==> src/rtl/wu_decode.sv <==
// WU decode stage: buffers instruction words returned for the fetch stage and
// assembles SOD/OPT/EOD sequences into one decoded descriptor per emit.
module wu_decode #(
    parameter int unsigned WU_WIDTH     = 32,
    parameter int unsigned FIFO_DEPTH   = 8,
    parameter int unsigned STALL_MARGIN = 3,
    parameter int unsigned MAX_OPTS     = 4
) (
    input  logic                     clk,
    input  logic                     reset_poweron,
    input  logic                     wum__wud__valid,
    input  logic [WU_WIDTH-1:0]      wum__wud__data,
    output logic                     wud__wuf__stall,
    output logic                     wud__dst__valid,
    input  logic                     dst__wud__ready,
    output logic [3:0]               wud__dst__opcode,
    output logic [15:0]              wud__dst__tag,
    output logic [MAX_OPTS-1:0]      wud__dst__opt_mask,
    output logic [4*MAX_OPTS-1:0]    wud__dst__opt_type,
    output logic [24*MAX_OPTS-1:0]   wud__dst__opt_value,
    output logic                     wud__err,
    input  logic                     mcntl__wud__err_clear
);

    localparam int unsigned AW = $clog2(FIFO_DEPTH);
    localparam int unsigned CW = AW + 1;
    localparam int unsigned IW = $clog2(MAX_OPTS + 1);

    typedef enum logic [1:0] {
        S_IDLE    = 2'd0,
        S_COLLECT = 2'd1,
        S_EMIT    = 2'd2
    } state_t;

    typedef enum logic [1:0] {
        K_NOP = 2'b00,
        K_SOD = 2'b01,
        K_OPT = 2'b10,
        K_EOD = 2'b11
    } kind_t;

    logic [WU_WIDTH-1:0]   r_mem [FIFO_DEPTH];
    logic [AW-1:0]         r_wr_ptr;
    logic [AW-1:0]         r_rd_ptr;
    logic [CW-1:0]         r_count;
    logic                  r_stall;

    state_t                r_state;
    state_t                w_state_nxt;

    logic [3:0]            r_cur_op;
    logic [15:0]           r_cur_tag;
    logic [MAX_OPTS-1:0]   r_cur_mask;
    logic [4*MAX_OPTS-1:0] r_cur_type;
    logic [24*MAX_OPTS-1:0] r_cur_val;
    logic [IW-1:0]         r_idx;

    logic                  r_valid;
    logic [3:0]            r_op;
    logic [15:0]           r_tag;
    logic [MAX_OPTS-1:0]   r_mask;
    logic [4*MAX_OPTS-1:0] r_type;
    logic [24*MAX_OPTS-1:0] r_val;
    logic                  r_err;

    logic                  w_empty;
    logic                  w_full;
    logic                  w_pop;
    logic                  w_push;
    logic                  w_ovf;
    logic [WU_WIDTH-1:0]   w_word;
    kind_t                 w_kind;
    logic                  w_latch_hdr;
    logic                  w_write_opt;
    logic                  w_load_out;
    logic                  w_release;
    logic                  w_dec_err;
    logic                  w_err_set;
    logic                  w_unused;

    assign w_empty  = (r_count == '0);
    assign w_full   = (r_count == CW'(FIFO_DEPTH));
    assign w_pop    = !w_empty && (r_state != S_EMIT);
    // A full FIFO still accepts a word when a pop frees a slot in the same cycle.
    assign w_push   = wum__wud__valid && (!w_full || w_pop);
    assign w_ovf    = wum__wud__valid && w_full && !w_pop;
    assign w_word   = r_mem[r_rd_ptr];
    assign w_kind   = kind_t'(w_word[31:30]);
    assign w_unused = ^w_word[25:24];

    always_ff @(posedge clk) begin
        if (w_push) begin
            r_mem[r_wr_ptr] <= wum__wud__data;
        end
    end

    always_ff @(posedge clk) begin
        if (reset_poweron) begin
            r_wr_ptr <= '0;
            r_rd_ptr <= '0;
            r_count  <= '0;
            r_stall  <= 1'b0;
        end else begin
            if (w_push) r_wr_ptr <= r_wr_ptr + AW'(1);
            if (w_pop)  r_rd_ptr <= r_rd_ptr + AW'(1);
            if (w_push && !w_pop)      r_count <= r_count + CW'(1);
            else if (!w_push && w_pop) r_count <= r_count - CW'(1);
            r_stall <= (r_count >= CW'(FIFO_DEPTH - STALL_MARGIN));
        end
    end

    always_ff @(posedge clk) begin
        if (reset_poweron) r_state <= S_IDLE;
        else               r_state <= w_state_nxt;
    end

    always_comb begin
        w_state_nxt = r_state;
        case (r_state)
            S_IDLE:    if (w_pop && w_kind == K_SOD) w_state_nxt = S_COLLECT;
            S_COLLECT: if (w_pop && w_kind == K_EOD) w_state_nxt = S_EMIT;
            S_EMIT:    if (dst__wud__ready) w_state_nxt = S_IDLE;
            default:   w_state_nxt = S_IDLE;
        endcase
    end

    always_comb begin
        w_latch_hdr = 1'b0;
        w_write_opt = 1'b0;
        w_load_out  = 1'b0;
        w_release   = 1'b0;
        w_dec_err   = 1'b0;
        case (r_state)
            S_IDLE: begin
                if (w_pop) begin
                    case (w_kind)
                        K_SOD:   w_latch_hdr = 1'b1;
                        K_OPT,
                        K_EOD:   w_dec_err   = 1'b1;
                        default: ;
                    endcase
                end
            end
            S_COLLECT: begin
                if (w_pop) begin
                    case (w_kind)
                        K_SOD: begin
                            w_latch_hdr = 1'b1;
                            w_dec_err   = 1'b1;
                        end
                        K_OPT: begin
                            if (r_idx < IW'(MAX_OPTS)) w_write_opt = 1'b1;
                            else                       w_dec_err   = 1'b1;
                        end
                        K_EOD:   w_load_out = 1'b1;
                        default: ;
                    endcase
                end
            end
            S_EMIT:  w_release = dst__wud__ready;
            default: ;
        endcase
    end

    always_ff @(posedge clk) begin
        if (reset_poweron) begin
            r_cur_op   <= '0;
            r_cur_tag  <= '0;
            r_cur_mask <= '0;
            r_cur_type <= '0;
            r_cur_val  <= '0;
            r_idx      <= '0;
        end else if (w_latch_hdr) begin
            r_cur_op   <= w_word[29:26];
            r_cur_tag  <= w_word[15:0];
            r_cur_mask <= '0;
            r_cur_type <= '0;
            r_cur_val  <= '0;
            r_idx      <= '0;
        end else if (w_write_opt) begin
            for (int unsigned s = 0; s < MAX_OPTS; s++) begin
                if (r_idx == IW'(s)) begin
                    r_cur_mask[s]          <= 1'b1;
                    r_cur_type[s*4 +: 4]   <= w_word[29:26];
                    r_cur_val[s*24 +: 24]  <= w_word[23:0];
                end
            end
            r_idx <= r_idx + IW'(1);
        end
    end

    always_ff @(posedge clk) begin
        if (reset_poweron) begin
            r_valid <= 1'b0;
            r_op    <= '0;
            r_tag   <= '0;
            r_mask  <= '0;
            r_type  <= '0;
            r_val   <= '0;
        end else if (w_load_out) begin
            r_valid <= 1'b1;
            r_op    <= r_cur_op;
            r_tag   <= r_cur_tag;
            r_mask  <= r_cur_mask;
            r_type  <= r_cur_type;
            r_val   <= r_cur_val;
        end else if (w_release) begin
            r_valid <= 1'b0;
        end
    end

    assign w_err_set = w_ovf || w_dec_err;

    always_ff @(posedge clk) begin
        if (reset_poweron)              r_err <= 1'b0;
        else if (w_err_set)             r_err <= 1'b1;
        else if (mcntl__wud__err_clear) r_err <= 1'b0;
    end

    assign wud__wuf__stall     = r_stall;
    assign wud__dst__valid     = r_valid;
    assign wud__dst__opcode    = r_op;
    assign wud__dst__tag       = r_tag;
    assign wud__dst__opt_mask  = r_mask;
    assign wud__dst__opt_type  = r_type;
    assign wud__dst__opt_value = r_val;
    assign wud__err            = r_err;

endmodule

==> config.mk <==
export PLATFORM = ihp-sg13g2
export DESIGN_NAME = wu_decode
export DESIGN_NICKNAME = d
export VERILOG_FILES = /design/src/rtl/wu_decode.sv
export SDC_FILE = /design/constraint.sdc
export NUM_CORES = 1
export LEC_CHECK = 0
export ABC_AREA = 1
export BUFFER_PORTS_ARGS = -buffer_cell sg13g2_buf_2
export CAP_MARGIN = 30
export CORE_MARGIN = 17
export CORE_UTILIZATION = 54
export DETAILED_ROUTE_END_ITERATION = 16
export GPL_TIMING_DRIVEN = 0
export PLACE_DENSITY = 0.86
export SETUP_SLACK_MARGIN = 0.2
export SYNTH_ARGS = -nofsm -noshare
export SYNTH_HDL_FRONTEND = slang
export SYNTH_SLANG_ARGS = --single-unit
export TNS_END_PERCENT = 100
==> constraint.sdc <==
create_clock -name clk -period 1.3 [get_ports clk]
set_input_delay 0 -clock clk [delete_from_list [all_inputs] [get_ports clk]]
set_output_delay 0 -clock clk [all_outputs]
set_load 0.02 [all_outputs]
======== Yosys cells after proc, flatten, opt, wreduce, memory -nomap -nowiden ========
Memories as Yosys holds them, arrays and structs flattened. A register that Yosys moved wholly into a read port is not among the register bits.
Index checks and enable logic that the tools add are counted.
Widths: inputs -> output; s select.
word-level totals
  flip-flop bits (word level) ............. 290
  RAM bits ................................ 256
  logic and storage cells ................. 107
  memories ................................ 1
memory list
  memory  depth  width  read ports  clocked after Yosys merged registers in  wr ports  RTL line  RTL
  r_mem   8      32     1           1                                        1         42        logic [WU_WIDTH-1:0] r_mem [FIFO_DEPTH];
cells by class
  add/sub/neg operators ................... 5
  magnitude comparators ................... 2
  eq/ne operators ......................... 13
  mux-type cells .......................... 31
  reduce and logical (&&, ||, !) cells .... 28
operators by type and width
  operator             number
  $mux 1               21
  $add 3x1->3 const B  3
  $logic_and 1x1->1    8
  $mux 4               2
  $ne 2x2->1 const B   4
  $reduce_and 2->1     4
  $eq 2x2->1 const B   3
  $eq 3x2->1 const B   2
  $mux 2               3
  $mux 3               2
  $pmux 2 s3           1
  $reduce_bool 2->1    3
  $reduce_or 2->1      3
  $add 4x1->4 const B  1
  $eq 2x1->1 const B   2
  $eq 4x4->1 const B   1
  $ge 4x3->1 const B   1
  $logic_not 1->1      4
  $logic_not 4->1      1
  $pmux 1 s2           2
  $sub 4x1->4 const B  1
  $eq 3x1->1 const B   1
  $logic_not 3->1      1
  $lt 3x3->1 const B   1
  3 further kinds      4

======== Logic depth before layout (Yosys ltp) ========
Gate-level depths: netlist (run 1).
  word-level depth ........................ 9
  gate-level depth with buffers ........... 17
  gate-level depth less buffers ........... 12

======== Least setup slack after synthesis (run 1) ========
OpenSTA, ideal clock, no wires.
  path kind ............................... register -> register
  start ................................... register with a tool-made name
  end ..................................... register r_cur_type[4]
  setup time .............................. 0.119 ns
  data arrival time ....................... 1.206 ns
  required time ........................... 1.181 ns
  path slack .............................. -0.024 ns
  cell stages (with the launch flop) ...... 15
  buffers on the path ..................... 6
  period minus slack after synthesis ...... 1.324 ns
  path through ............................ dfrbpq_1 -> buf_8 -> buf_16 -> nor2_1 -> nand3b_1 -> nand3_1 -> nand2_2 -> nor2_1 -> buf_4 -> nand3_1 -> buf_2 -> buf_4 -> buf_4 -> o21ai_1 -> nor2b_1
RTL lines
  item                            RTL line  RTL
  end signal: indexed assignment  184       r_cur_type[s*4 +: 4] <= w_word[29:26];
  end: declaration                54        logic [4*MAX_OPTS-1:0] r_cur_type;

==> results of run 1 <==
## worst paths after layout
check,startpoint,depth (start not counted),slack (ns),endpoint
setup reg to reg,flop,22,-0.84,wud__dst__tag[3]
setup / recovery,flop,22,-0.84,wud__dst__tag[3]
hold / removal,wum__wud__valid,6,0.02,r_wr_ptr[0]
hold reg to reg,r_mem[6][13],2,0.28,r_mem[6][13]
## flip-flops by register name, summed over array words and instances (netlist names), 2 cells and up, named ones only
register / cells
r_idx: 3
wud__dst__tag: 16
r_cur_mask: 4
r_rd_ptr: 3
wud__dst__opt_mask: 4
r_cur_tag: 16
r_cur_type: 16
wud__dst__opt_type: 16
r_count: 4
r_cur_op: 4
r_wr_ptr: 3
r_mem: 240
r_cur_val: 96
wud__dst__opt_value: 96
r_state: 2
wud__dst__opcode: 4
## area by class of cell
cell class / instances / area [µm²]
Sequential cell: 533 / 26120
Fill cell: 2693 / 18320
Multi-Input combinational cell: 1920 / 17470
Timing Repair Buffer: 535 / 8183
Clock buffer: 98 / 4424
Tie cell: 533 / 3868
Buffer: 221 / 3778
Inverter: 178 / 1125
## power breakdown
part / internal, mW / switching [mW]
Clock: 10.9 / 5.68
Combinational: 7.29 / 10.3
Sequential: 25.0 / 0.840
Total: 43.1 / 16.8
## routing by layer
layer	GRT usage, %	part of all wire (%)	vias to the layer above
Metal5	0.1124	0.57	-
Metal3	22.49	36	3041
Metal2	42.95	43	12720
Metal4	4.620	20	158
Metal1	-	-	11410
## cells in the final DEF, fill, tap and decap left out
cell and instances:
dfrbpq_2 3, nand2_1 431, nand2_2 104, nand2b_1 122, a21oi_1 84, buf_2 268, dlygate4sd3_1 29, nor2_2 94
inv_8 4, nand2b_2 3, inv_2 4, inv_1 152, nor3_1 30, nand3_1 153, xor2_1 1, buf_16 183
a21oi_2 49, nor3_2 40, buf_8 130, inv_4 18, dfrbpq_1 530, nor2_1 315, a21o_1 1, buf_4 47
tiehi 533, nand3b_1 99, xnor2_1 2, o21ai_1 339, buf_1 197, nand4_1 2, nor2b_1 25, nor2b_2 26
## kinds of logic after synthesis
kind of cell | after synthesis | synth area share, %
buffers and inverters | 399 | 7.323
xor gates and xnor gates | 3 | 0.09552
DFF | 533 | 57.28
other | 1 | 0.01592
AOI/OAI and AO/OA | 473 | 9.421
and+or+nand+nor | 1444 | 25.87
## through the flow
| step | instances | setup TNS, ns | total power, mW | hold WS [ns] |
|---|---|---|---|---|
| floorplan | 3385 | 0 | 32.16 | 0.1490 |
| global placement | 3558 | -93.52 | 35.75 | 0.2410 |
| detailed placement | 3755 | -346.74 | 36.77 | 0.2479 |
| CTS | 3980 | -152.29 | 56.64 | 0.003556 |
| global route | 4018 | -250.84 | 60.97 | 0.002119 |
| finish | 4018 | -215.44 | 59.95 | 0.01730 |
## critical path: cells and delay by family, from the launching register on
kind / cells / cell delay, ns
flip-flops: 1 / 0.20
buffers and inverters: 13 / 1.02
AND/OR/NAND/NOR: 9 / 0.82
## timing repair
action | CTS | global route
hold buffers | 29 | 0
pin swaps | 76 | 78
resized for setup | 621 | 258
setup buffers | 98 | 38
endpoints found under the setup margin | 526 | 531
endpoints found under the hold margin | 158 | 0
==> results.py, run 1 <==
metrics = {
    "run_status": {
        "status": "complete, but fails checks",
        "violations": "fanout limit, setup timing",
    },
    "yosys": {
        "synth_flop_cell": "dfrbpq_1",
        "synth_area_um2": 45590,
        "synthCells": 2853,
        "synth_top_area_share_pct": 57.28,
        "synth_area_leader_cell": "dfrbpq_1",
        "ys_warn_count": 1,
        "yosys-top-cells-count": "dfrbpq_1 (533), nand2_1 (533), nor2_1 (405), o21ai_1 (339), inv_1 (171)",
        "synthTopCellsByArea": "dfrbpq_1 (57%), nand2_1 (8.5%), o21ai_1 (6.7%), nor2_1 (6.4%), nand3_1 (3.0%)",
        "ys_ff_latch": 533,
        "seq_area_frac_synth_pct": 57.28,
        "syn_avg_cell_area_um2": 15.98,
        "synth.distinct_cells": 26,
    },
    "clocking": {
        "clkLatencyLatePin_ns": 0.34,
        "cts_made_buffers": 84,
        "cts_tree": "built",
        "clock_path_buffers": 3,
        "root_buffer": "buf_16",
        "cts_sinks": 533,
        "clk_pin_slew_ns": 0.03,
        "ctsHtreeMaxLevel": 4,
    },
    "worst_setup_path": {
        "crit_fanout": 8,
        "cp_slowest_cell": "dfrbpq_1",
        "cp-start-kind": "flop",
        "endpoint_kind": "flop",
        "worstSetupPathType": "flop to flop",
        "required_ns": 1.51,
        "cpMostUsedCell": "buf_8",
        "critical_path_arrival_ns": 2.35,
        "worstPathCellList": "buf_8 > inv_8 > buf_16 > buf_16 > nand2_2 > nand3_1 > nand2_1 > nand2_2 > nand2_2 > inv_2 > nor3_2 > buf_1 > buf_2 > buf_8 > buf_8 > buf_16 > buf_2 > buf_8 > buf_8 > nand3_1 > nand2_1 > nor2_1",
        "critPathMaxStageDelay_ns": 0.20,
    },
    "drt": {
        "wl_per_cell_um": 39.66,
        "wirelength_um": 159400,
        "metal4_wirelength_um": 32190,
        "vias": 27330,
        "ant_nets": 0,
        "drt-initial-drc-count": 3574,
        "dr.pass1.iters": 5,
        "routed-wl-metal3_um": 57090,
        "drc_errors": 0,
        "viasPerCell": 6.801,
        "wl_metal2_um": 69160,
    },
    "sta": {
        "drv_fanout": 1,
        "fmax_mhz": 466.3,
        "drv_slew": 0,
        "finalCriticalPeriod_ns": 2.145,
        "clock-skew-final_ns": 0.01144,
        "fin_crit_sh_pct": 165.0,
        "fin_ws_ns": -0.8446,
        "setup_viol": 484,
        "hold_violations": 0,
        "worst_pin_slew_ns": 0.3544,
        "relSlewSlack_pct": 85.87,
        "grt_setup_unrepaired": "yes",
    },
    "power": {
        "powerDensity_nw_per_um2": 922.8,
        "p_leak_nw": 1855,
        "ir_drop_mv": 34.73,
    },
    "finish": {
        "insertedDiodeCount": 0,
        "drive_above_1_share_pct": 24.22,
        "final_cell_area_um2": 64970,
        "syn2layout_area_growth_pct": 42.51,
        "post-route-util_pct": 78.00,
        "fin_nets": 4043,
    },
    "die": {
        "nWellTaps": 0,
        "die_w_um": 324.6,
        "core_um2": 83290,
        "start_util_pct": 54.74,
        "fp.dieArea_um2": 105300,
        "die_h_um": 324.6,
        "rows": 76,
        "io_pins": 176,
    },
    "min_path": {
        "hold_class": "input pin to flop",
    },
    "job": {
        "maxCapViolations": 0,
    },
    "placement": {
        "io_buffers": 173,
        "hpwlAfterDp_um": 85400,
        "pre_cts_slack_ns": -1.685,
        "placed_area_um2": 52880,
        "gp_routability_congestion": 0.5088,
    },
    "global_routing": {
        "antenna_found_initial": 0,
        "grt_pass1_vias": 24530,
        "grt_max_degree": 17,
        "gr-total-overflow": 0,
        "grt_pass1_wl_um": 202300,
        "grt_use_total_pct": 16.87,
    },
}
(Power assumes the default switching activity.)
==> inputs of run 2 (changes only) <==
--- a/config.mk
+++ b/config.mk
@@ -13,7 +13,6 @@
 export DETAILED_ROUTE_END_ITERATION = 16
 export GPL_TIMING_DRIVEN = 0
 export PLACE_DENSITY = 0.86
-export SETUP_SLACK_MARGIN = 0.2
 export SYNTH_ARGS = -nofsm -noshare
 export SYNTH_HDL_FRONTEND = slang
 export SYNTH_SLANG_ARGS = --single-unit
==> results.py, run 2 (synthesis gave the netlist of run 1 again) <==
metrics = {
    "drt": {
        "ant_nets": 0,
        "metal4_wirelength_um": 40610,
        "drc_errors": 0,
        "wl_metal2_um": 74670,
        "vias": 28570,
        "top_layer": "Metal5",
        "routed-wl-metal3_um": 59700,
        "wirelength_um": 177000,
        "drt-initial-drc-count": 4327,
        "viasPerCell": 7.121,
        "dr.pass1.iters": 7,
        "wl_per_cell_um": 44.11,
    },
    "clocking": {
        "cts_tree": "built",
        "root_buffer": "buf_16",
        "clkLatencyLatePin_ns": 0.34,
        "clk_pin_slew_ns": 0.03,
        "cts_sinks": 533,
        "clock_path_buffers": 3,
        "cts_made_buffers": 84,
        "ctsHtreeMaxLevel": 4,
    },
    "min_path": {
        "hold_depth": 3,
        "min_to": "r_mem[3][23]",
        "hold_start": "wum__wud__data[23]",
        "hold_class": "input pin to flop",
    },
    "die": {
        "io_pins": 176,
        "die_h_um": 324.6,
        "core_um2": 83290,
        "rows": 76,
        "start_util_pct": 54.74,
        "nWellTaps": 0,
        "fp.dieArea_um2": 105300,
        "die_w_um": 324.6,
    },
    "finish": {
        "largest_reg_flops": 240,
        "final_common_cell": "tiehi",
        "final_cell_area_um2": 67450,
        "syn2layout_area_growth_pct": 47.95,
        "insertedDiodeCount": 0,
        "regMostFlops": "r_mem",
        "drive_above_1_share_pct": 28.91,
        "fin_nets": 4037,
        "final_cell_mix": "tiehi (533), dfrbpq_1 (528), nand2_1 (381), o21ai_1 (339), buf_2 (249)",
    },
    "worst_setup_path": {
        "cp-start-kind": "flop",
        "worstPathCellList": "buf_8 > inv_4 > buf_16 > nand2_1 > nand3_1 > nand2_1 > nand2_1 > nand2_2 > inv_4 > nor3_2 > buf_2 > buf_8 > buf_16 > buf_16 > buf_16 > buf_16 > nand3b_1 > nand2_1 > nor2_2",
        "crit_cells": 19,
        "crit_fanout": 8,
        "critPathMaxStageDelay_ns": 0.19,
        "cp_slowest_cell": "dfrbpq_1",
        "required_ns": 1.51,
        "worstSetupPathType": "flop to flop",
        "rrSetupSlack_ns": -0.78,
        "crit_family": "simple AND/OR/NAND/NOR gates",
        "path_buf_inv": 10,
        "cpMostUsedCell": "buf_16",
        "endpoint_kind": "flop",
        "worstReg2RegEnd": "wud__dst__opt_type[15]",
        "reg2reg_depth": 19,
        "critical_path_arrival_ns": 2.29,
    },
    "sta": {
        "grt_setup_unrepaired": "yes",
        "hold_violations": 0,
        "fin_crit_sh_pct": 160.0,
        "relSlewSlack_pct": 84.94,
        "fin_ws_ns": -0.7796,
        "clock-skew-final_ns": 0.01548,
        "drv_slew": 0,
        "setup_viol": 519,
        "fmax_mhz": 480.9,
        "finalCriticalPeriod_ns": 2.080,
        "drv_fanout": 1,
        "worst_pin_slew_ns": 0.3775,
    },
    "power": {
        "power_mw": 62.43,
        "ir_drop_mv": 34.10,
        "powerDensity_nw_per_um2": 925.5,
        "p_leak_nw": 1798,
    },
    "global_routing": {
        "antenna_found_initial": 0,
        "grt_max_degree": 17,
        "grt_use_total_pct": 18.45,
        "grt_pass1_wl_um": 218500,
        "grt_pass1_vias": 25510,
        "gr-total-overflow": 0,
    },
    "placement": {
        "io_buffers": 173,
        "placed_area_um2": 52610,
        "hpwlAfterDp_um": 85640,
        "gp_routability_congestion": 0.4980,
    },
    "run_status": {
        "status": "complete, but fails checks",
        "violations": "fanout limit, setup timing",
    },
    "job": {
        "maxCapViolations": 0,
    },
}
-- run 2: changes by cell type in the layout (fill, tap and decap cells not counted), moves of 42 or more --
cell | before | now
buf_1 | 197 | 139
buf_16 | 183 | 225
nand2_1 | 431 | 381
nand2_2 | 104 | 154
nor2_1 | 315 | 245
nor2_2 | 94 | 164
-- run 2: worst max-delay path by stage --
stage / to / slack (ns)
6_report: wud__dst__opt_type[15] / -0.78
4_1_cts: wud__dst__opt_type[8] / -0.40
5_1_grt: wud__dst__opt_type[0] / -0.88
3_3_place_gp: r_cur_val[60] / -0.55
2_1_floorplan: wud__dst__opt_type[0] / 0.003
3_5_place_dp: wud__dst__opt_type[11] / -1.57
-- run 2: worst min-delay path: cells and delay by family --
kind            cells  cell delay [ns]
buf+inv             2             0.25
compound gates      1             0.12
-- run 2: area by class of cell --
| class | instances | area (µm²) |
|---|---|---|
| Fill cell | 2435 | 15840 |
| Inverter | 178 | 1118 |
| Tie cell | 533 | 3868 |
| Clock buffer | 98 | 4424 |
| Buffer | 203 | 3859 |
| Sequential cell | 533 | 26120 |
| Multi-Input combinational cell | 1920 | 18010 |
| Timing Repair Buffer | 547 | 10060 |
-- run 2: layer usage --
layer,vias up,GRT usage (%)
Metal2,13380,45.96
Metal3,3534,23.25
Metal4,242,7.547
Metal1,11420,-
Metal5,-,0.3245
-- run 2: repair_timing --
item / 4_1_cts / 5_1_grt
hold buffers: 31 / 0
endpoints found under the hold margin: 172 / 0
endpoints found under the setup margin: 512 / 519
gates resized for setup: 936 / 355
pin swaps: 128 / 108
setup buffers: 105 / 64
-- run 2: metrics by stage --
| step | instances | setup WS, ns | util (%) | setup TNS (ns) | hold WS [ns] |
|---|---|---|---|---|---|
| finish | 4012 | -0.7796 | 80.98 | -205.92 | 0.06606 |
| global placement | 3558 | -0.5494 | 61.47 | -91.46 | 0.2481 |
| global route | 4012 | -0.8757 | 80.98 | -233.67 | 0.03590 |
| floorplan | 3385 | 0.003374 | - | 0 | 0.1490 |
| CTS | 3972 | -0.4011 | 77.56 | -88.41 | 0.004087 |
| detailed placement | 3753 | -1.573 | 63.16 | -320.53 | 0.2456 |
-- run 2: report_power, final --
| group | internal (mW) | switching, mW |
|---|---|---|
| clock network | 10.9 | 5.87 |
| registers | 25.0 | 0.949 |
| logic | 8.71 | 11.0 |
| total | 44.6 | 17.9 |
==> inputs of run 3 (changes only) <==
--- a/config.mk
+++ b/config.mk
@@ -13,6 +13,7 @@
 export DETAILED_ROUTE_END_ITERATION = 16
 export GPL_TIMING_DRIVEN = 0
 export PLACE_DENSITY = 0.86
+export REMOVE_ABC_BUFFERS = 1
 export SYNTH_ARGS = -nofsm -noshare
 export SYNTH_HDL_FRONTEND = slang
 export SYNTH_SLANG_ARGS = --single-unit
==> results.py, run 3 (synthesis gave the netlist of run 1 again) <==
metrics = {
    "drt": {
        "vias": 25770,
        "dr.pass1.iters": 5,
        "ant_nets": 0,
        "viasPerCell": 6.631,
        "wl_per_cell_um": 35.60,
        "wirelength_um": 138400,
        "drt-initial-drc-count": 2959,
        "drc_errors": 0,
    },
    "worst_setup_path": {
        "cpMostUsedCell": "buf_16",
        "crit_family": "buffers and inverters",
        "endpoint_kind": "flop",
        "worstPathCellList": "buf_8 > buf_16 > inv_8 > buf_16 > buf_16 > buf_16 > nand2b_1 > nand2_1 > nand3_1 > nand2_2 > nor3_2 > buf_8 > buf_16 > buf_16 > buf_16 > nand2_2 > inv_8 > buf_16 > buf_2 > buf_8 > nor2_1 > nor2_1",
        "required_ns": 1.49,
        "cp-start-kind": "flop",
        "cp_slowest_cell": "dfrbpq_2",
        "critPathMaxStageDelay_ns": 0.23,
        "critical_path_arrival_ns": 2.38,
        "worstSetupPathType": "flop to flop",
        "crit_fanout": 6,
        "path_buf_inv": 14,
    },
    "placement": {
        "pre_cts_slack_ns": -2.756,
        "hpwlAfterDp_um": 72720,
        "gp_routability_congestion": 0.5001,
        "place_inst": 3657,
        "placed_area_um2": 50990,
        "io_buffers": 173,
    },
    "die": {
        "fp.dieArea_um2": 105300,
        "die_w_um": 324.6,
        "io_pins": 176,
        "core_um2": 83290,
        "rows": 76,
        "nWellTaps": 0,
        "start_util_pct": 54.74,
        "die_h_um": 324.6,
    },
    "global_routing": {
        "antenna_found_initial": 0,
        "grt_use_total_pct": 13.60,
        "gr-total-overflow": 0,
        "grt_pass1_vias": 22840,
        "grt_max_degree": 17,
        "grt_pass1_wl_um": 170000,
    },
    "finish": {
        "multi_input_area_um2": 17600,
        "fin_nets": 3912,
        "fillers": 2871,
        "drive_above_1_share_pct": 22.15,
        "final_cell_area_um2": 62270,
        "final_cells": 3887,
        "regMostFlops": "r_mem",
        "syn2layout_area_growth_pct": 36.60,
        "final_common_cell": "tiehi",
        "insertedDiodeCount": 0,
        "largest_reg_flops": 240,
        "regArea_um2": 26120,
        "post-route-util_pct": 74.77,
        "final_cell_mix": "tiehi (533), dfrbpq_1 (526), nand2_1 (491), o21ai_1 (339), nor2_2 (236)",
    },
    "sta": {
        "fin_crit_sh_pct": 168.7,
        "worst_pin_slew_ns": 0.3027,
        "relSlewSlack_pct": 87.93,
        "finalCriticalPeriod_ns": 2.193,
        "hold_violations": 0,
        "drv_fanout": 1,
        "fmax_mhz": 456.0,
        "setup_viol": 527,
        "clock-skew-final_ns": 0.01199,
        "drv_slew": 0,
        "fin_setup_tns_ns": -293.06,
        "holdWs_ns": 0.04200,
        "grt_setup_unrepaired": "yes",
        "fin_ws_ns": -0.8931,
    },
    "clocking": {
        "cts_made_buffers": 84,
        "clk_pin_slew_ns": 0.03,
        "ctsHtreeMaxLevel": 4,
        "root_buffer": "buf_16",
        "clkLatencyLatePin_ns": 0.33,
        "clock_path_buffers": 3,
        "cts_tree": "built",
        "cts_sinks": 533,
    },
    "run_status": {
        "violations": "fanout limit, setup timing",
        "status": "complete, but fails checks",
    },
    "power": {
        "powerDensity_nw_per_um2": 893.1,
        "p_leak_nw": 1963,
        "ir_drop_mv": 15.10,
        "power_mw": 55.61,
    },
    "job": {
        "maxCapViolations": 0,
    },
    "min_path": {
        "hold_start": "wum__wud__data[4]",
        "hold_class": "input pin to flop",
    },
}
==> run 3: power by group <==
group | switching (mW) | total (mW) | internal [mW]
sequential | 0.905 | 25.9 | 25.0
combinational | 8.17 | 13.3 | 5.17
clock | 5.50 | 16.4 | 10.9
total | 14.6 | 55.6 | 41.0
==> run 3: tightest hold or removal path: stages <==
cell	delay [ns]
buf_2	0.06
inv_1	0.17
o21ai_1	0.10
==> run 3: cell type report <==
class                      instances  share of cell area, %
tie                              533                  6.212
clock buffer                      98                  7.104
inverter                         178                  1.789
multi-input combinational       1920                  28.27
sequential                       533                  41.95
timing repair buffer             625                  14.68
==> run 3: path summary, 6_finish.rpt <==
path | end | slack (ns) | cells past startpoint
setup reg to reg | wud__dst__opt_value[6] | -0.89 | 22
hold reg to reg | r_mem[4][19] | 0.28 | 2
setup / recovery | wud__dst__opt_value[6] | -0.89 | 22
hold / removal | r_mem[5][4] | 0.04 | 3
==> run 3: per-layer routing <==
layer | GRT usage (%) | part of all wire (%) | wire [µm] | vias to the layer above
Metal2 | 34.63 | 46 | 63440 | 12090
Metal5 | 0 | 0.36 | 499 | -
Metal4 | 1.870 | 17 | 23140 | 90
Metal3 | 19.69 | 37 | 51310 | 2468
Metal1 | - | - | - | 11130
==> run 3: repair_timing <==
action,CTS,global route
setup endpoints to repair,521,528
endpoints found under the hold margin,155,0
hold buffers,26,0
pin swaps,113,96
gates resized for setup,420,500
setup buffers,37,87
